## config.mk

```make
export PLATFORM = ihp-sg13g2
export DESIGN_NAME = button_input_ctrl_flat
export DESIGN_NICKNAME = d
export VERILOG_FILES = /design/src/rtl/button_input_ctrl_pkg.sv /design/src/rtl/button_input_ctrl_if.sv /design/src/rtl/button_input_ctrl_btn_debounce.sv /design/src/rtl/button_input_ctrl.sv /design/src/flat_wrapper.sv
export SDC_FILE = /design/constraint.sdc
export NUM_CORES = 1
export LEC_CHECK = 0
export BUFFER_PORTS_ARGS = -buffer_cell sg13g2_buf_1
export CAP_MARGIN = 20
export CORE_AREA = 18 18 179 182
export CTS_BUF_LIST = sg13g2_buf_8
export DETAILED_ROUTE_END_ITERATION = 8
export DIE_AREA = 0 0 197 200
export SYNTH_ARGS = -nofsm -noshare
export SYNTH_HDL_FRONTEND = slang
export SYNTH_SLANG_ARGS = --single-unit
```

## constraint.sdc

```tcl
create_clock -name vga_pix_clk -period 3.3 [get_ports vga_pix_clk]
set_input_delay 0.66 -clock vga_pix_clk [delete_from_list [all_inputs] [get_ports vga_pix_clk]]
set_output_delay 0.66 -clock vga_pix_clk [all_outputs]
set_load 0.005 [all_outputs]
```

## src/rtl/button_input_ctrl_pkg.sv

```systemverilog
// ---------------------------------------------------------------------------
// button_input_ctrl_pkg
// Shared types and constants for the board button conditioning path.
// dir_t is also consumed by drawing_logic, so its encoding must stay fixed:
// DIR_UP=0, DIR_DOWN=1, DIR_LEFT=2, DIR_RIGHT=3.
// Contents:
//   dir_t                 - direction handed to the game logic
//   pend_state_t          - request holding state inside button_input_ctrl
//   BTN_U/BTN_D/BTN_L/BTN_R - bit index of each button in the 4-bit vectors
//   *_DEFAULT             - default timing parameters for a 25 MHz pixel clock
//   press_winner()        - fixed-priority pick among simultaneous presses
// ---------------------------------------------------------------------------
package button_input_ctrl_pkg;

   typedef enum logic [1:0] {
      DIR_UP    = 2'd0,
      DIR_DOWN  = 2'd1,
      DIR_LEFT  = 2'd2,
      DIR_RIGHT = 2'd3
   } dir_t;

   typedef enum logic {
      ST_IDLE    = 1'b0,
      ST_PENDING = 1'b1
   } pend_state_t;

   localparam int BTN_U = 0;
   localparam int BTN_D = 1;
   localparam int BTN_L = 2;
   localparam int BTN_R = 3;

   // 10 ms of stable input at 25 MHz before a level is accepted
   localparam int DEBOUNCE_CYCLES_DEFAULT = 250000;
   localparam int SYNC_STAGES_DEFAULT     = 2;
   localparam int REPEAT_FRAMES_DEFAULT   = 8;

   // Up beats down beats left beats right when several presses land together.
   // Callers only use the result when at least one press bit is set.
   function automatic dir_t press_winner(input logic [3:0] press);
      dir_t w;
      if (press[BTN_U])
         w = DIR_UP;
      else if (press[BTN_D])
         w = DIR_DOWN;
      else if (press[BTN_L])
         w = DIR_LEFT;
      else
         w = DIR_RIGHT;
      return w;
   endfunction

endpackage

```

## src/rtl/button_input_ctrl_if.sv

```systemverilog
// ---------------------------------------------------------------------------
// button_input_ctrl_if
// Bundles the frame strobe, raw buttons and all conditioned outputs of
// button_input_ctrl.
//   frame_stb  - one-cycle start-of-frame strobe
//   btn_raw    - asynchronous buttons, [0]=U [1]=D [2]=L [3]=R
//   btn_level  - debounced level per button
//   btn_press  - one-cycle pulse per debounced press
//   dir        - direction handed over at the last frame strobe
//   dir_valid  - one-cycle pulse the cycle after a handover
//   pending    - a request is held and not yet handed over
// Modports: master drives strobe/buttons (board side), slave is the
// conditioning block itself.
// ---------------------------------------------------------------------------
interface button_input_ctrl_if;
   import button_input_ctrl_pkg::*;

   logic       frame_stb;
   logic [3:0] btn_raw;
   logic [3:0] btn_level;
   logic [3:0] btn_press;
   dir_t       dir;
   logic       dir_valid;
   logic       pending;

   modport master (
      output frame_stb,
      output btn_raw,
      input  btn_level,
      input  btn_press,
      input  dir,
      input  dir_valid,
      input  pending
   );

   modport slave (
      input  frame_stb,
      input  btn_raw,
      output btn_level,
      output btn_press,
      output dir,
      output dir_valid,
      output pending
   );

endinterface

```

## src/rtl/button_input_ctrl_btn_debounce.sv

```systemverilog
// ---------------------------------------------------------------------------
// btn_debounce
// One button: SYNC_STAGES-deep synchronizer, counter-based debounce and
// registered rising-edge detect.
// Ports:
//   vga_pix_clk - pixel clock, all logic on its rising edge
//   rst_n       - synchronous active-low reset
//   raw         - asynchronous button input
//   level       - debounced stable level
//   press       - one-cycle pulse one cycle after level rises
// Parameters:
//   DEBOUNCE_CYCLES - cycles the synchronized input must differ before the
//                     stable level flips (must be >= 2)
//   SYNC_STAGES     - synchronizer depth, 2..4
// ---------------------------------------------------------------------------
module btn_debounce
   import button_input_ctrl_pkg::*;
#(
   parameter int DEBOUNCE_CYCLES = DEBOUNCE_CYCLES_DEFAULT,
   parameter int SYNC_STAGES     = SYNC_STAGES_DEFAULT
) (
   input  logic vga_pix_clk,
   input  logic rst_n,
   input  logic raw,
   output logic level,
   output logic press
);

   localparam int CW = $clog2(DEBOUNCE_CYCLES + 1);
   localparam logic [CW-1:0] CNT_LAST = CW'(DEBOUNCE_CYCLES - 1);

   logic [SYNC_STAGES-1:0] sync_ff;
   logic                   sync_bit;
   logic [CW-1:0]          cnt;
   logic                   level_q;

   assign sync_bit = sync_ff[SYNC_STAGES-1];

   // Shift chain bringing the asynchronous button into the pixel clock
   // domain; only the last stage is ever looked at.
   always_ff @(posedge vga_pix_clk) begin
      if (!rst_n)
         sync_ff <= '0;
      else
         sync_ff <= {sync_ff[SYNC_STAGES-2:0], raw};
   end

   // The counter measures how long the synchronized input has disagreed with
   // the accepted level. Any agreement restarts it, so a bounce shorter than
   // DEBOUNCE_CYCLES never flips the level. It is cleared on the flip itself,
   // which is why it can never run past CNT_LAST and wrap.
   always_ff @(posedge vga_pix_clk) begin
      if (!rst_n) begin
         cnt   <= '0;
         level <= 1'b0;
      end else if (sync_bit == level) begin
         cnt <= '0;
      end else if (cnt == CNT_LAST) begin
         cnt   <= '0;
         level <= ~level;
      end else begin
         cnt <= cnt + CW'(1);
      end
   end

   // Registered rising-edge detect: the press pulse appears the cycle after
   // the level rises and lasts exactly one cycle; releases produce nothing.
   always_ff @(posedge vga_pix_clk) begin
      if (!rst_n) begin
         level_q <= 1'b0;
         press   <= 1'b0;
      end else begin
         level_q <= level;
         press   <= level & ~level_q;
      end
   end

endmodule

```

## src/rtl/button_input_ctrl.sv

```systemverilog
// ---------------------------------------------------------------------------
// button_input_ctrl
// Conditions the four board buttons for drawing_logic: each button is
// synchronized, debounced and edge-detected (btn_debounce x4), presses are
// arbitrated into one pending direction, and that direction is handed over
// once per frame on frame_stb.
// Ports:
//   vga_pix_clk - pixel clock, all logic on its rising edge
//   rst_n       - synchronous active-low reset
//   bus         - button_input_ctrl_if.slave (frame_stb, btn_raw in;
//                 btn_level, btn_press, dir, dir_valid, pending out)
// Optional build macro:
//   BTN_AUTOREPEAT_EN - when defined, a held button re-injects a press every
//                       REPEAT_FRAMES frame strobes; when undefined a held
//                       button gives exactly one press.
// ---------------------------------------------------------------------------
module button_input_ctrl
   import button_input_ctrl_pkg::*;
#(
   parameter int DEBOUNCE_CYCLES = DEBOUNCE_CYCLES_DEFAULT,
   parameter int SYNC_STAGES     = SYNC_STAGES_DEFAULT,
   parameter int REPEAT_FRAMES   = REPEAT_FRAMES_DEFAULT
) (
   input  logic vga_pix_clk,
   input  logic rst_n,
   button_input_ctrl_if.slave bus
);

   logic [3:0]  deb_level;
   logic [3:0]  deb_press;
   logic [3:0]  rep_press;
   logic [3:0]  press_all;
   logic        any_press;
   dir_t        win_dir;

   pend_state_t state;
   pend_state_t state_nxt;
   logic        handover;

   dir_t        pending_dir;
   dir_t        dir_q;
   logic        dir_valid_q;

   // One conditioning slice per button
   for (genvar i = 0; i < 4; i++) begin : g_btn
      btn_debounce #(
         .DEBOUNCE_CYCLES (DEBOUNCE_CYCLES),
         .SYNC_STAGES     (SYNC_STAGES)
      ) u_btn_debounce (
         .vga_pix_clk (vga_pix_clk),
         .rst_n       (rst_n),
         .raw         (bus.btn_raw[i]),
         .level       (deb_level[i]),
         .press       (deb_press[i])
      );
   end

`ifdef BTN_AUTOREPEAT_EN
   localparam int RCW = $clog2(REPEAT_FRAMES + 1);
   localparam logic [RCW-1:0] REP_LAST = RCW'(REPEAT_FRAMES - 1);

   logic [RCW-1:0] rep_cnt [4];

   // Auto-repeat: while a button is held, count frame strobes and inject a
   // press the cycle after every REPEAT_FRAMES-th one. Releasing the button
   // restarts the count so the next hold waits a full repeat period.
   always_ff @(posedge vga_pix_clk) begin
      for (int i = 0; i < 4; i++) begin
         if (!rst_n || !deb_level[i]) begin
            rep_cnt[i]   <= '0;
            rep_press[i] <= 1'b0;
         end else if (bus.frame_stb && (rep_cnt[i] == REP_LAST)) begin
            rep_cnt[i]   <= '0;
            rep_press[i] <= 1'b1;
         end else if (bus.frame_stb) begin
            rep_cnt[i]   <= rep_cnt[i] + RCW'(1);
            rep_press[i] <= 1'b0;
         end else begin
            rep_press[i] <= 1'b0;
         end
      end
   end
`else
   logic unused_repeat_cfg;

   assign rep_press         = '0;
   assign unused_repeat_cfg = ^REPEAT_FRAMES;
`endif

   assign press_all = deb_press | rep_press;
   assign any_press = |press_all;
   assign win_dir   = press_winner(press_all);

   // Request state register
   always_ff @(posedge vga_pix_clk) begin
      if (!rst_n)
         state <= ST_IDLE;
      else
         state <= state_nxt;
   end

   // A frame strobe hands over whenever there is something to hand over,
   // either a held request or a press landing in the strobe cycle itself.
   // A press outside a strobe cycle (re)arms the pending request.
   always_comb begin
      state_nxt = state;
      handover  = 1'b0;
      if (bus.frame_stb && ((state == ST_PENDING) || any_press)) begin
         handover  = 1'b1;
         state_nxt = ST_IDLE;
      end else if (any_press) begin
         state_nxt = ST_PENDING;
      end
   end

   // Direction datapath: the most recent press always overwrites the held
   // direction, and a press in the strobe cycle bypasses the held value so
   // the game sees it this frame rather than the next.
   always_ff @(posedge vga_pix_clk) begin
      if (!rst_n) begin
         pending_dir <= DIR_RIGHT;
         dir_q       <= DIR_RIGHT;
         dir_valid_q <= 1'b0;
      end else begin
         dir_valid_q <= handover;
         if (any_press)
            pending_dir <= win_dir;
         if (handover)
            dir_q <= any_press ? win_dir : pending_dir;
      end
   end

   assign bus.btn_level = deb_level;
   assign bus.btn_press = press_all;
   assign bus.dir       = dir_q;
   assign bus.dir_valid = dir_valid_q;
   assign bus.pending   = (state == ST_PENDING);

endmodule

```

## src/flat_wrapper.sv

```systemverilog
// flat-port wrapper written by rule: the top's interface ports become plain ports
module button_input_ctrl_flat import button_input_ctrl_pkg::*;
#(
   parameter int DEBOUNCE_CYCLES = DEBOUNCE_CYCLES_DEFAULT,
   parameter int SYNC_STAGES     = SYNC_STAGES_DEFAULT,
   parameter int REPEAT_FRAMES   = REPEAT_FRAMES_DEFAULT
)
  (vga_pix_clk, rst_n, bus_frame_stb, bus_btn_raw, bus_btn_level, bus_btn_press, bus_dir, bus_dir_valid, bus_pending);
  button_input_ctrl_if bus_i ();
  input  logic vga_pix_clk;
  input  logic rst_n;
  input wire logic [$bits(bus_i.frame_stb)-1:0] bus_frame_stb;
  input wire logic [$bits(bus_i.btn_raw)-1:0] bus_btn_raw;
  output wire logic [$bits(bus_i.btn_level)-1:0] bus_btn_level;
  output wire logic [$bits(bus_i.btn_press)-1:0] bus_btn_press;
  output wire logic [$bits(bus_i.dir)-1:0] bus_dir;
  output wire logic [$bits(bus_i.dir_valid)-1:0] bus_dir_valid;
  output wire logic [$bits(bus_i.pending)-1:0] bus_pending;
  assign bus_i.frame_stb = bus_frame_stb;
  assign bus_i.btn_raw = bus_btn_raw;
  assign bus_btn_level = bus_i.btn_level;
  assign bus_btn_press = bus_i.btn_press;
  assign bus_dir = bus_i.dir;
  assign bus_dir_valid = bus_i.dir_valid;
  assign bus_pending = bus_i.pending;
  button_input_ctrl #(.DEBOUNCE_CYCLES(DEBOUNCE_CYCLES), .SYNC_STAGES(SYNC_STAGES), .REPEAT_FRAMES(REPEAT_FRAMES)) u_core (.vga_pix_clk(vga_pix_clk), .rst_n(rst_n), .bus(bus_i));
endmodule
```

After elaboration in Yosys (flattened, before gate mapping)
Index checks and enable logic that the tools add are counted.
Widths: inputs -> output; s select.

word-level totals
  bits in registers = 98
  bits of input ports = 7
  output and inout bits = 12
  logic and storage cells = 70

cells by class
  $add $sub $neg = 4
  equality and inequality tests = 8
  mux-type cells = 5
  bitwise logic cells = 17
  reductions and logical operators = 12

operator list
  kind                   number
  $add 18x1->18 const B  4
  $eq 18x18->1 const B   4
  $not 1->1              13
  $reduce_or 3->1        4
  $reduce_and 2->1       4
  $mux 2                 3
  $and 1x1->1            4
  $eq 1x1->1             4
  $reduce_or 4->1        1
  $mux 1                 2
  $reduce_or 2->1        1
  $logic_and 1x1->1      1
  $logic_or 1x1->1       1

Depth between registers and ports, before layout
Gate-level depths: netlist of run 1.

  word-level depth = 4
  mapped depth = 7
  gate-level depth less buffers = 4

Hierarchy
From an unflattened synthesis of run 1, not the netlist that was laid out.

second synthesis, totals
  cells, all modules = 454
  area, all modules = 8877.8 um^2

by module, submodules not included
  module             times used  cells each  area each (um^2)  sequential area each (um^2)
  btn_debounce       4           107         2095.6            1126.7
  button_input_ctrl  1           26          495.3             293.9

Worst setup path after synthesis of run 1
No wires, ideal clock.

  path kind = in2reg
  start = in rst_n
  end = reg u_core.g_btn[0].u_btn_debounce.cnt[14]
  library setup time = 0.130 ns
  arrival time = 1.208 ns
  required time = 3.170 ns
  setup slack = 1.962 ns
  stages = 5
  cell sequence = buf_1 > nand2_1 > buf_1 > buf_1 > nor3_1

between the ends
  cells in the longest elaborated chain, start to end = 2

ends and longest elaborated chain
  what                              RTL line                              text
  start: declaration                flat_wrapper.sv:11                    input logic rst_n;
  $not 1->1 (no source line)        n/a
  $reduce_or 3->1 (no source line)  n/a
  end signal: assignment            button_input_ctrl_btn_debounce.sv:62  cnt <= cnt + CW'(1);
  end: declaration                  button_input_ctrl_btn_debounce.sv:34  logic [CW-1:0] cnt;

Every way passes these cells.
A chain may end at the register's enable or synchronous reset.

Final worst setup path of run 1
  start = reg u_core.g_btn[1].u_btn_debounce.cnt[0]
  end = reg u_core.g_btn[1].u_btn_debounce.level

between the ends
  cells in the longest elaborated chain, start to end = 2

ends and longest elaborated chain
  what                               RTL line                              text
  start: declaration                 button_input_ctrl_btn_debounce.sv:34
  start signal: assignment           button_input_ctrl_btn_debounce.sv:62
  $eq 18x18->1                       button_input_ctrl_btn_debounce.sv:58  end else if (cnt == CNT_LAST) begin
  $reduce_and 2->1 (no source line)  n/a
  end signal: assignment             button_input_ctrl_btn_debounce.sv:60  level <= ~level;
  end: declaration                   button_input_ctrl_btn_debounce.sv:25  output logic level,

Every way passes these cells.

==> metrics, run 1 <==
status=finished with violations; failing checks=fanout limit; Sw Ratio=13.7%; Top Usage Layer GRT=Metal2; final net count=609; latest clock arrival within the worst-skew pair=0.23 ns; CP Capture Type=flip-flop; Int Pwr=0.00200 W; ranking of synthesized cells by area=dfrbpq_1, nor3_1, xnor2_1, xor2_1, nand3_1; # diodes=0; grt ovf=0; first-pass GRT wire length=20600 um; worst vdd ir=5390 uV; Pwr Total=0.00232 W; DR iter-0 viols=122; DRC viols=0; Placer Congestion=0.467; sum of negative setup slack=0 ns; number of global-route vias before repair=3568; synthesized area=8920 um^2; initial antenna violation count=0; Fin. Hold Viols=0; final setup violation count=0; DP Wirelength=8970 um; Initial Util=34.2%; Max-slew headroom=78.8%; Worst Path Arrival=1.91 ns; Top Ports=19; DR WL/cell=19.3 um; register area share after synthesis=53.8%; Final Cycle Share=54.2%; Logic pwr share=1.2%; setup bufs post-CTS=0; Clock H-tree levels=4; largest net degree at the start of global routing=17; Worst-Margin Slew=0.532 ns; Vias=3434; Routed Antenna Nets=0; Worst Skew=0.00587 ns; leakage=1030 nW; Buffers on Ports=18; tap cells=0; #FFs+latches synth=98; placeable core area=26100 um^2; Synth top area share=53.8%; RSZ-0062 raised after global routing=no; Clock Power Share=29.5%; 1st-pass router iterations=4; area leader, netlist=dfrbpq_1; Syn Inst Count=490; switching pwr=0.000317 W; Area Growth Syn to Fin=11.6%; crit start category=flip-flop; max-cap violations=0; Num CTS Buffers=17; Max Fclk=0.559 GHz; post-route minimum period=1.79 ns; hold_ws=0.230 ns; GR Util Metal4=0%; max-fanout violation count=1; cells resized by post-CTS repair=0; die area=39400 um^2; Post-CTS Hold Buffers=0; Hold Crit Class=flip-flop to flip-flop; Worst EP required=3.42 ns; vias per cell=5.59; Overall Global Routing Usage=4.39%; FP Rows=43; register share of total power=69.4%; CTS tree=built; Max Root-Sink Buffers=2; fraction of layout cells with a size suffix above 1=3.91%; Detailed Route WL=11900 um; Die Span X=197 um; count of different cell masters after synthesis=30; most frequent cells in the layout=dfrbpq_1, tiehi, nor3_1; clock slew at reported path FFs=0.03 ns; Synthesis Warnings=1; critical path class=flip-flop to flip-flop; chip height=200 um; GR Util Metal3=6.56%; Placed Area=9480 um^2; Finished Cell Area=9960 um^2; CTS Sinks=98; Root Driver=buf_8; P per Cell Area=233 nW/um^2; Slew Viols, Final=0; CP max FO=8; Avg Inst Size Synth=18.2 um^2; Metal2 global-route usage=11.6%
==> worst max-delay path: stages, from the launching register on <==
cell and delay, ns:
dfrbpq_1 0.24, nand4_1 0.46, nor4_2 0.51, buf_1 0.28, mux2_1 0.20
==> synth_stat cells <==
| cell | instances |
|---|---|
| dfrbpq_1 | 98 |
| nor3_1 | 67 |
| xnor2_1 | 38 |
| nor2_1 | 31 |
| buf_1 | 29 |
| nand2_1 | 26 |
| nand3_1 | 25 |
| and2_1 | 20 |
| xor2_1 | 20 |
| nor4_1 | 17 |
| inv_1 | 16 |
| nand4_1 | 15 |
| mux2_1 | 10 |
| a21oi_1 | 8 |
| nor2b_1 | 8 |
| nor4_2 | 7 |
| and4_1 | 6 |
| buf_2 | 6 |
| o21ai_1 | 6 |
| a221oi_1 | 5 |
| and3_1 | 5 |
| buf_8 | 5 |
| or3_1 | 5 |
| or4_1 | 4 |
| buf_4 | 3 |
| nand3b_1 | 3 |
| a21o_1 | 2 |
| nand2b_1 | 2 |
| or2_1 | 2 |
| tiehi | 1 |
==> worst paths after layout <==
check                                                    startpoint                                                 to  slack, ns  cells past startpoint
setup / recovery   u_core.g_btn[1].u_btn_debounce.cnt[0]$_SDFF_PP0_  u_core.g_btn[1].u_btn_debounce.level$_SDFFE_PN0P_       1.51                      4
hold / removal    u_core.g_btn[3].u_btn_debounce.level_q$_SDFF_PN0_    u_core.g_btn[3].u_btn_debounce.press$_SDFF_PN0_       0.23                      1
setup reg to reg   u_core.g_btn[1].u_btn_debounce.cnt[0]$_SDFF_PP0_  u_core.g_btn[1].u_btn_debounce.level$_SDFFE_PN0P_       1.51                      4
hold reg to reg   u_core.g_btn[3].u_btn_debounce.level_q$_SDFF_PN0_    u_core.g_btn[3].u_btn_debounce.press$_SDFF_PN0_       0.23                      1
==> sequential cells by signal, indices dropped and copies added (netlist names) <==
name and cells:
u_core.g_btn.u_btn_debounce.press 4, u_core.bus.dir 2, u_core.g_btn.u_btn_debounce.sync_ff 8, u_core.bus.pending 1, u_core.g_btn.u_btn_debounce.cnt 72, u_core.bus.dir_valid 1, u_core.g_btn.u_btn_debounce.level 4, u_core.pending_dir 2
u_core.g_btn.u_btn_debounce.level_q 4
==> layer usage <==
layer,vias to the layer above,wire length [um]
Metal5,-,0
Metal4,0,157
Metal3,34,4920
Metal2,1501,6790
Metal1,1899,-
==> kinds of logic (layout without fill, tap and decap cells) <==
kind of cell	after synthesis	after routing	synth area share (%)
multiplexers	10	10	2.03
AO/OA/AOI/OAI	21	21	2.52
buffers and inverters	59	86	5.76
AND/OR/NAND/NOR	243	243	26.3
other	1	98	0.0814
XOR/XNOR	58	58	9.44
flip-flops	98	98	53.8
==> power groups by stage <==
stage                     Sequential (W)  Clock (W)  Combinational (W)
after floorplan                  0.00162          0          0.0000226
after global placement           0.00162          0          0.0000248
after detailed placement         0.00162          0          0.0000254
after CTS                        0.00161   0.000703          0.0000255
after global routing             0.00161   0.000750          0.0000318
final                            0.00161   0.000683          0.0000267
==> metrics by stage <==
| stage | setup slack, ns | utilization (%) | cells |
|---|---|---|---|
| global route | 1.40 | 38.2 | 614 |
| floorplan | 1.96 | - | 587 |
| detailed placement | 1.55 | 36.4 | 583 |
| global placement | 1.62 | 36.4 | 583 |
| finish | 1.51 | 38.2 | 614 |
| CTS | 1.53 | 38.2 | 614 |
==> cell type report <==
class	instances	area, um^2
Sequential cell	98	4800
Tie cell	98	711
Timing Repair Buffer	39	283
Fill cell	1635	16100
Clock buffer	17	401
Clock inverter	14	76.2
Multi-Input combinational cell	332	3600
Inverter	16	87.1
No activity file was read; power rests on OpenSTA's default activity.
==> inputs of run 2 (changes only) <==
--- a/config.mk
+++ b/config.mk
@@ -5,12 +5,13 @@
 export SDC_FILE = /design/constraint.sdc
 export NUM_CORES = 1
 export LEC_CHECK = 0
+export ABC_AREA = 1
 export BUFFER_PORTS_ARGS = -buffer_cell sg13g2_buf_1
 export CAP_MARGIN = 20
-export CORE_AREA = 18 18 179 182
+export CORE_AREA = 18 18 170 173
 export CTS_BUF_LIST = sg13g2_buf_8
 export DETAILED_ROUTE_END_ITERATION = 8
-export DIE_AREA = 0 0 197 200
+export DIE_AREA = 0 0 188 191
 export SYNTH_ARGS = -nofsm -noshare
 export SYNTH_HDL_FRONTEND = slang
 export SYNTH_SLANG_ARGS = --single-unit
==> constraint.sdc (replaced) <==
create_clock -name vga_pix_clk -period 1.65 [get_ports vga_pix_clk]
set_input_delay 0.33 -clock vga_pix_clk [delete_from_list [all_inputs] [get_ports vga_pix_clk]]
set_output_delay 0.33 -clock vga_pix_clk [all_outputs]
set_load 0.005 [all_outputs]
==> run 2 against run 1 <==
Effect of this change:
- the flow still finishes with violations (fanout limit)
- clock skew down 0.00070 ns
- core utilization up 3.2 points
- power up 100%
- combinational power up 110%
- sequential share of layout area up 2.4 points
- final area down 4.7%
- critical endpoint is now u_core.g_btn[0].u_btn_debounce.cnt[16]$_SDFF_PP0_
- largest cell class unchanged
==> metrics, run 2 <==
status=finished with violations (unchanged); failing checks=fanout limit (unchanged); switching pwr=0.000648 W (was 0.000317 W); critical path class=flip-flop to flip-flop (unchanged); Final Cycle Share=93.3% (was 54.2%); Commonest cells post-synth=dfrbpq_1, nor2_1, inv_1 (was dfrbpq_1, nor3_1, xnor2_1); top flop regs=u_core.g_btn.u_btn_debounce.cnt x72, u_core.g_btn.u_btn_debounce.sync_ff x8 (unchanged); worst vdd ir=5560 uV (was 5390 uV); latest clock arrival within the worst-skew pair=0.23 ns (about the same); CP max FO=4 (was 8); Clock H-tree levels=4 (unchanged); Placer Congestion=0.473 (was 0.467); ranking of synthesized cells by area=dfrbpq_1, nor2_1, nor3_1, inv_1, nand2_1 (was dfrbpq_1, nor3_1, xnor2_1, xor2_1, nand3_1); Buffers on Ports=18 (unchanged); Root Driver=buf_8 (unchanged); DRC viols=0 (unchanged); initial antenna violation count=0 (unchanged); Worst-Margin Slew=0.197 ns (was 0.532 ns); vias per cell=4.85 (was 5.59); placeable core area=22900 um^2 (was 26100 um^2); register area share after synthesis=60.4% (was 53.8%); Post-CTS Hold Buffers=0 (unchanged); Syn Inst Count=485 (was 490); register share of total power=69.2% (was 69.4%); Sw Ratio=14.0% (was 13.7%); chip height=191 um (was 200 um); largest net degree at the start of global routing=17 (unchanged); commonest non-fill, non-tap cell in the layout=tiehi; Synth top area share=60.4% (was 53.8%); Initial Util=34.7% (was 34.2%); Routed Metal2 length=5880 um (was 6790 um); Routed Antenna Nets=0 (unchanged); Int Pwr=0.00400 W (was 0.00200 W); Max-slew headroom=92.1% (was 78.8%); Placed Area=8830 um^2 (was 9480 um^2); Die Span X=188 um (was 197 um); Detailed Route WL=10300 um (was 11900 um); Largest Register=u_core.g_btn.u_btn_debounce.cnt (unchanged); P per Cell Area=490 nW/um^2 (was 233 nW/um^2); count of different cell masters after synthesis=23 (was 30); DP Wirelength=7610 um (was 8970 um); Clock Power Share=29.6% (was 29.5%); clock slew at reported path FFs=0.03 ns (about the same); Top Ports=19 (unchanged); max-cap violations=0 (unchanged); Max Root-Sink Buffers=2 (unchanged); Fin. Hold Viols=0 (unchanged); fraction of layout cells with a size suffix above 1=7.27% (was 3.91%); number of global-route vias before repair=3148 (was 3568); Avg Inst Size Synth=16.4 um^2 (was 18.2 um^2); final std cells w/o fill=660 (was 614); Worst EP required=1.76 ns (was 3.42 ns); Max Fclk=0.650 GHz (was 0.559 GHz); Num CTS Buffers=17 (unchanged); Synthesis Warnings=1 (unchanged); CTS Sinks=98 (unchanged); Logic pwr share=1.2% (about the same); first-pass GRT wire length=17200 um (was 20600 um); DR WL/cell=15.7 um (was 19.3 um); most frequent cells in the layout=tiehi, dfrbpq_1, nor2_1 (was dfrbpq_1, tiehi, nor3_1); area leader, netlist=dfrbpq_1 (unchanged); Metal3 Wirelength=4380 um (was 4920 um); tap cells=0 (unchanged); Worst Skew=0.00517 ns (was 0.00587 ns); placed cell count=606 (was 583); final net count=655 (was 609); RSZ-0062 raised after global routing=yes (was no); leakage=869 nW (was 1030 nW); final setup violation count=0 (unchanged); #FFs+latches synth=98 (unchanged); crit start category=flip-flop (unchanged); die area=35900 um^2 (was 39400 um^2); CTS tree=built (unchanged); Vias=3203 (was 3434); # diodes=0 (unchanged); FP Rows=40 (was 43); max reg flops=72 (unchanged); synthesized area=7950 um^2 (was 8920 um^2); grt ovf=0 (unchanged); Worst Path Arrival=1.65 ns (was 1.91 ns); CP Capture Type=flip-flop (unchanged); post-route minimum period=1.54 ns (was 1.79 ns); Hold Crit Class=flip-flop to flip-flop (unchanged); max-fanout violation count=1 (unchanged); DR iter-0 viols=134 (was 122); Area Growth Syn to Fin=19.3% (was 11.6%); Overall Global Routing Usage=4.02% (was 4.39%); Finished Cell Area=9490 um^2 (was 9960 um^2); Slew Viols, Final=0 (unchanged); 1st-pass router iterations=4 (unchanged); count leader, synth=dfrbpq_1 (unchanged); top_reg_cell synth=dfrbpq_1 (unchanged); WL Metal4=67 um (was 157 um)
[run 2: cell count changes after synthesis, sizes merged, moves of 6 or more]
cell / change
nor2: +62
inv: +57
xnor2: -38
buf: -28
nand2: +20
xor2: -19
nor4: -16
nand3: -15
mux2: -10
nor2b: +10
and2: -9
nand2b: +7
and4: -6
nor3: +6
[run 2: cell families after synthesis]
kind of cell	Yosys count	share of synthesized area (%)
xor+xnor	1	0.182
simple gates	283	31.3
buf+inv	88	6.36
flops	98	60.4
compound gates	14	1.71
other cells	1	0.0912
[run 2: layer usage]
layer | track usage (%) | vias up | part of all wire, %
Metal1 | - | 1861 | -
Metal2 | 10.3 | 1326 | 57
Metal3 | 6.29 | 16 | 42
Metal4 | 0 | 0 | 0.65
Metal5 | 0 | - | 0
[run 2: metrics by stage]
step	setup WS, ns	utilization, %	setup TNS, ns	hold slack (ns)	power (W)
detailed placement	0.0809	38.5	0	0.223	0.00330
floorplan	0.241	-	0	0.219	0.00329
CTS	0.0674	40.6	0	0.229	0.00469
global placement	0.150	38.5	0	0.222	0.00330
global route	-0.0533	41.4	-0.141	0.218	0.00479
finish	0.111	41.4	0	0.229	0.00465
[run 2: what timing repair did]
action / CTS / global route
resized for setup: 0 / 3
setup endpoints to repair: 0 / 10
hold endpoints to repair: 0 / 0
setup buffers: 0 / 23
[run 2: worst max-delay path, stage by stage (launching register included)]
cell and delay [ns]:
dfrbpq_2 0.19, nand2_2 0.07, nor3_2 0.11, nand4_1 0.10
buf_2 0.11, nor3_2 0.12, nand4_1 0.21, nor3_2 0.18
buf_2 0.13, and2_1 0.11, nor2_1 0.04, nor2_1 0.06
[run 2: power by group through the flow]
stage | Combinational, W | Clock (W) | Sequential, W
after floorplan | 0.0000404 | 0 | 0.00325
after global placement | 0.0000525 | 0 | 0.00325
after detailed placement | 0.0000530 | 0 | 0.00325
after CTS | 0.0000530 | 0.00142 | 0.00321
after global routing | 0.0000665 | 0.00152 | 0.00321
final | 0.0000559 | 0.00138 | 0.00321
[run 2: worst paths after layout]
check,startpoint,endpoint,slack (ns),cells after the start
max,u_core.g_btn[0].u_btn_debounce.cnt[0]$_SDFF_PP0_,u_core.g_btn[0].u_btn_debounce.cnt[16]$_SDFF_PP0_,0.11,11
min reg2reg,u_core.g_btn[1].u_btn_debounce.level_q$_SDFF_PN0_,u_core.g_btn[1].u_btn_debounce.press$_SDFF_PN0_,0.23,1
min,u_core.g_btn[1].u_btn_debounce.level_q$_SDFF_PN0_,u_core.g_btn[1].u_btn_debounce.press$_SDFF_PN0_,0.23,1
max reg2reg,u_core.g_btn[0].u_btn_debounce.cnt[0]$_SDFF_PP0_,u_core.g_btn[0].u_btn_debounce.cnt[16]$_SDFF_PP0_,0.11,11
[run 2: cell type report]
| class | instances | area [um^2] |
|---|---|---|
| Multi-Input combinational cell | 298 | 2640 |
| Clock buffer | 17 | 401 |
| Inverter | 73 | 397 |
| Sequential cell | 98 | 4810 |
| Tie cell | 98 | 711 |
| Fill cell | 1428 | 13400 |
| Clock inverter | 14 | 76.2 |
| Timing Repair Buffer | 62 | 461 |
==> inputs of run 3 (changes only) <==
--- a/config.mk
+++ b/config.mk
@@ -6,12 +6,12 @@
 export NUM_CORES = 1
 export LEC_CHECK = 0
 export ABC_AREA = 1
-export BUFFER_PORTS_ARGS = -buffer_cell sg13g2_buf_1
 export CAP_MARGIN = 20
 export CORE_AREA = 18 18 170 173
 export CTS_BUF_LIST = sg13g2_buf_8
 export DETAILED_ROUTE_END_ITERATION = 8
 export DIE_AREA = 0 0 188 191
+export DONT_BUFFER_PORTS = 1
 export SYNTH_ARGS = -nofsm -noshare
 export SYNTH_HDL_FRONTEND = slang
 export SYNTH_SLANG_ARGS = --single-unit
==> run 3 against run 2 <==
Effect of this change:
- combinational power is 15% lower
- clock skew shrank 0.0020 ns
- critical path type unchanged
- register-to-register slack worse by 0.10 ns
- first-iteration DRC count increased by 22%
- worst hold slack got worse by 0.062 ns
- non-clock buffer count decreased by 2
- final area did not move
- largest power group unchanged
- the run still ends with fanout limit unresolved
- highest routed layer unchanged
- sequential power about the same
==> metrics, run 3 (synthesis results as in run 2) <==
status=finished with violations (unchanged); failing checks=fanout limit (unchanged); Crit-path slowest cell=dfrbpq_1 (was nand4_1); CTS tree=built (unchanged); register share of total power=69.5% (was 69.2%); reg2reg setup slack=0.008 ns (was 0.11 ns); FP Rows=40 (unchanged); # diodes=0 (unchanged); Finished Cell Area=9490 um^2 (unchanged); RSZ-0062 raised after global routing=yes (unchanged); Overall Global Routing Usage=4.08% (was 4.02%); Placer Congestion=0.483 (was 0.473); WL Metal4=164 um (was 67 um); grt ovf=0 (unchanged); switching pwr=0.000634 W (was 0.000648 W); max reg flops=72 (unchanged); Worst Skew=0.00315 ns (was 0.00517 ns); 1st-pass router iterations=4 (unchanged); max-fanout violation count=1 (unchanged); largest net degree at the start of global routing=21 (was 17); Max Root-Sink Buffers=2 (unchanged); reg2reg end=u_core.g_btn[1].u_btn_debounce.cnt[7]$_SDFF_PP0_ (was u_core.g_btn[0].u_btn_debounce.cnt[16]$_SDFF_PP0_); number of global-route vias before repair=3189 (was 3148); Placed Area=8650 um^2 (was 8830 um^2); CTS Sinks=98 (unchanged); Final Cycle Share=99.5% (was 93.3%); Root Driver=buf_8 (unchanged); placeable core area=22900 um^2 (unchanged); Largest Register=u_core.g_btn.u_btn_debounce.cnt (unchanged); worst r2r path cells=18 (was 11); DR iter-0 viols=163 (was 134); Sw Ratio=13.7% (was 14.0%); die area=35900 um^2 (unchanged); FF-to-FF Start=u_core.g_btn[1].u_btn_debounce.cnt[1]$_SDFF_PP0_ (was u_core.g_btn[0].u_btn_debounce.cnt[0]$_SDFF_PP0_); Num CTS Buffers=17 (unchanged); critical path class=flip-flop to flip-flop (unchanged); Worst EP required=1.73 ns (was 1.76 ns); Metal3 Wirelength=4420 um (was 4380 um); Vias=3253 (was 3203); top flop regs=u_core.g_btn.u_btn_debounce.cnt x72, u_core.g_btn.u_btn_debounce.sync_ff x8 (unchanged); Max Fclk=0.609 GHz (was 0.650 GHz); Routed Antenna Nets=0 (unchanged); hold-critical path depth=1 (unchanged); Hold Path Sink=u_core.bus.pending$_SDFFE_PP0P_ (was u_core.g_btn[1].u_btn_debounce.press$_SDFF_PN0_); Area Growth Syn to Fin=19.3% (unchanged); first-pass GRT wire length=17500 um (was 17200 um); chip height=191 um (unchanged); vias per cell=4.94 (was 4.85); family with the most delay on the worst path=buffers and inverters (was simple AND/OR/NAND/NOR gates); Worst Path Arrival=1.72 ns (was 1.65 ns); final net count=653 (was 655); latest clock arrival within the worst-skew pair=0.23 ns (about the same); Post-CTS Hold Buffers=0 (unchanged); DR WL/cell=16.4 um (was 15.7 um); worst vdd ir=7770 uV (was 5560 uV); Routed Metal2 length=6190 um (was 5880 um); Clock Power Share=29.5% (was 29.6%); Slew Viols, Final=0 (unchanged); Fin. Hold Viols=0 (unchanged); Detailed Route WL=10800 um (was 10300 um); hold_ws=0.167 ns (was 0.229 ns); DP Wirelength=7660 um (was 7610 um); CP Buf/Inv Count=11 (was 2); CP Capture Type=flip-flop (unchanged); slowest stage delay, CP=0.19 ns (was 0.21 ns); clock slew at reported path FFs=0.03 ns (about the same); post-route minimum period=1.64 ns (was 1.54 ns); HP Start=bus_frame_stb (was u_core.g_btn[1].u_btn_debounce.level_q$_SDFF_PN0_); commonest non-fill, non-tap cell in the layout=tiehi (unchanged); Hold Crit Class=input port to flip-flop (was flip-flop to flip-flop); Clock H-tree levels=4 (unchanged); Initial Util=34.7% (unchanged); Int Pwr=0.00400 W (about the same); max-cap violations=0 (unchanged); DRC viols=0 (unchanged); Buffers on Ports=0 (was 18); Worst-Margin Slew=0.217 ns (was 0.197 ns); crit start category=flip-flop (unchanged); CP max FO=4 (unchanged); critical-path cell list=nand2_2, nor2b_2, nand2_2, nor2b_2, nand3_1, buf_1, buf_1, buf_1, buf_1, buf_1, buf_1, buf_1, buf_1, buf_1, buf_2, inv_2, nor2_2, nor3_1 (was nand2_2, nor3_2, nand4_1, buf_2, nor3_2, nand4_1, nor3_2, buf_2, and2_1, nor2_1, nor2_1); Logic pwr share=1.0% (was 1.2%); leakage=869 nW (about the same); most frequent cells in the layout=tiehi, dfrbpq_1, nor2_1 (unchanged); Die Span X=188 um (unchanged); tap cells=0 (unchanged); Top Ports=19 (unchanged); crit-path most repeated cell=buf_1 (was nor3_2); initial antenna violation count=0 (unchanged); final setup violation count=0 (unchanged); fraction of layout cells with a size suffix above 1=8.05% (was 7.27%); P per Cell Area=488 nW/um^2 (was 490 nW/um^2); Max-slew headroom=91.4% (was 92.1%)
-- run 3: cell count changes in the layout (fill, tap and decap cells not counted) --
| cell | delta |
|---|---|
| buf_1 | -2 |
| dfrbpq_1 | -1 |
| dfrbpq_2 | +1 |
| inv_1 | -1 |
| inv_2 | +1 |
| nor2_1 | -2 |
| nor2_2 | +2 |
| nor2b_1 | -1 |
| nor2b_2 | +1 |
-- run 3: worst max-delay path by stage --
stage,startpoint,end,slack (ns),depth (start not counted)
3_5_place_dp,u_core.g_btn[0].u_btn_debounce.cnt[0]$_SDFF_PP0_,u_core.g_btn[0].u_btn_debounce.cnt[17]$_SDFF_PP0_,0.04,9
3_3_place_gp,u_core.g_btn[0].u_btn_debounce.cnt[0]$_SDFF_PP0_,u_core.g_btn[0].u_btn_debounce.cnt[17]$_SDFF_PP0_,0.12,9
2_1_floorplan,u_core.g_btn[0].u_btn_debounce.cnt[0]$_SDFF_PP0_,u_core.g_btn[0].u_btn_debounce.cnt[17]$_SDFF_PP0_,0.24,9
5_1_grt,u_core.g_btn[1].u_btn_debounce.cnt[1]$_SDFF_PP0_,u_core.g_btn[1].u_btn_debounce.cnt[7]$_SDFF_PP0_,-0.10,18
4_1_cts,u_core.g_btn[0].u_btn_debounce.cnt[0]$_SDFF_PP0_,u_core.g_btn[0].u_btn_debounce.cnt[17]$_SDFF_PP0_,0.04,9
6_report,u_core.g_btn[1].u_btn_debounce.cnt[1]$_SDFF_PP0_,u_core.g_btn[1].u_btn_debounce.cnt[7]$_SDFF_PP0_,0.008,18
-- run 3: final cells by class --
| type | instances | area, um^2 |
|---|---|---|
| sequential | 98 | 4810 |
| fill | 1436 | 13400 |
| timing repair buffer | 60 | 446 |
| clock inverter | 14 | 76.2 |
| inverter | 73 | 399 |
| tie | 98 | 711 |
| clock buffer | 17 | 401 |
| multi-input combinational | 298 | 2650 |
-- run 3: metrics by stage --
| stage | setup WS (ns) | utilization [%] | TNS (ns) | power, W | std cells |
|---|---|---|---|---|---|
| 6_report | 0.00755 | 41.4 | 0 | 0.00463 | 658 |
| 5_1_grt | -0.104 | 41.4 | -0.226 | 0.00477 | 658 |
| 4_1_cts | 0.0397 | 39.8 | 0 | 0.00466 | 612 |
| 3_5_place_dp | 0.0375 | 37.7 | 0 | 0.00329 | 581 |
| 3_3_place_gp | 0.121 | 37.7 | 0 | 0.00329 | 581 |
| 2_1_floorplan | 0.241 | - | 0 | 0.00329 | 582 |
-- run 3: power by group through the flow --
stage | combinational (W) | sequential [W] | clock, W
after floorplan | 0.0000404 | 0.00325 | 0
after global placement | 0.0000429 | 0.00325 | 0
after detailed placement | 0.0000429 | 0.00325 | 0
after CTS | 0.0000430 | 0.00321 | 0.00141
after global routing | 0.0000572 | 0.00321 | 0.00150
final | 0.0000475 | 0.00322 | 0.00137
-- run 3: layer usage --
layer   track usage [%]  share of wire (%)  vias to the layer above
Metal1                -                  -                     1860
Metal2             10.4                 57                     1358
Metal3             6.37                 41                       35
Metal4                0                1.5                        0
Metal5                0                  0                        -
-- run 3: worst reg2reg max path, stage delays in order (launching register included) --
cell      delay [ns]
dfrbpq_1        0.19
nand2_2         0.06
nor2b_2         0.07
nand2_2         0.07
nor2b_2         0.08
nand3_1         0.14
buf_1           0.10
buf_1           0.07
buf_1           0.07
buf_1           0.06
buf_1           0.07
buf_1           0.07
buf_1           0.06
buf_1           0.07
buf_1           0.07
buf_2           0.07
inv_2           0.03
nor2_2          0.03
nor3_1          0.11
-- run 3: repair_timing --
item	in CTS	in global routing
gates resized for setup	0	9
setup buffers	0	47
setup endpoints to repair	0	11
endpoints found under the hold margin	0	0
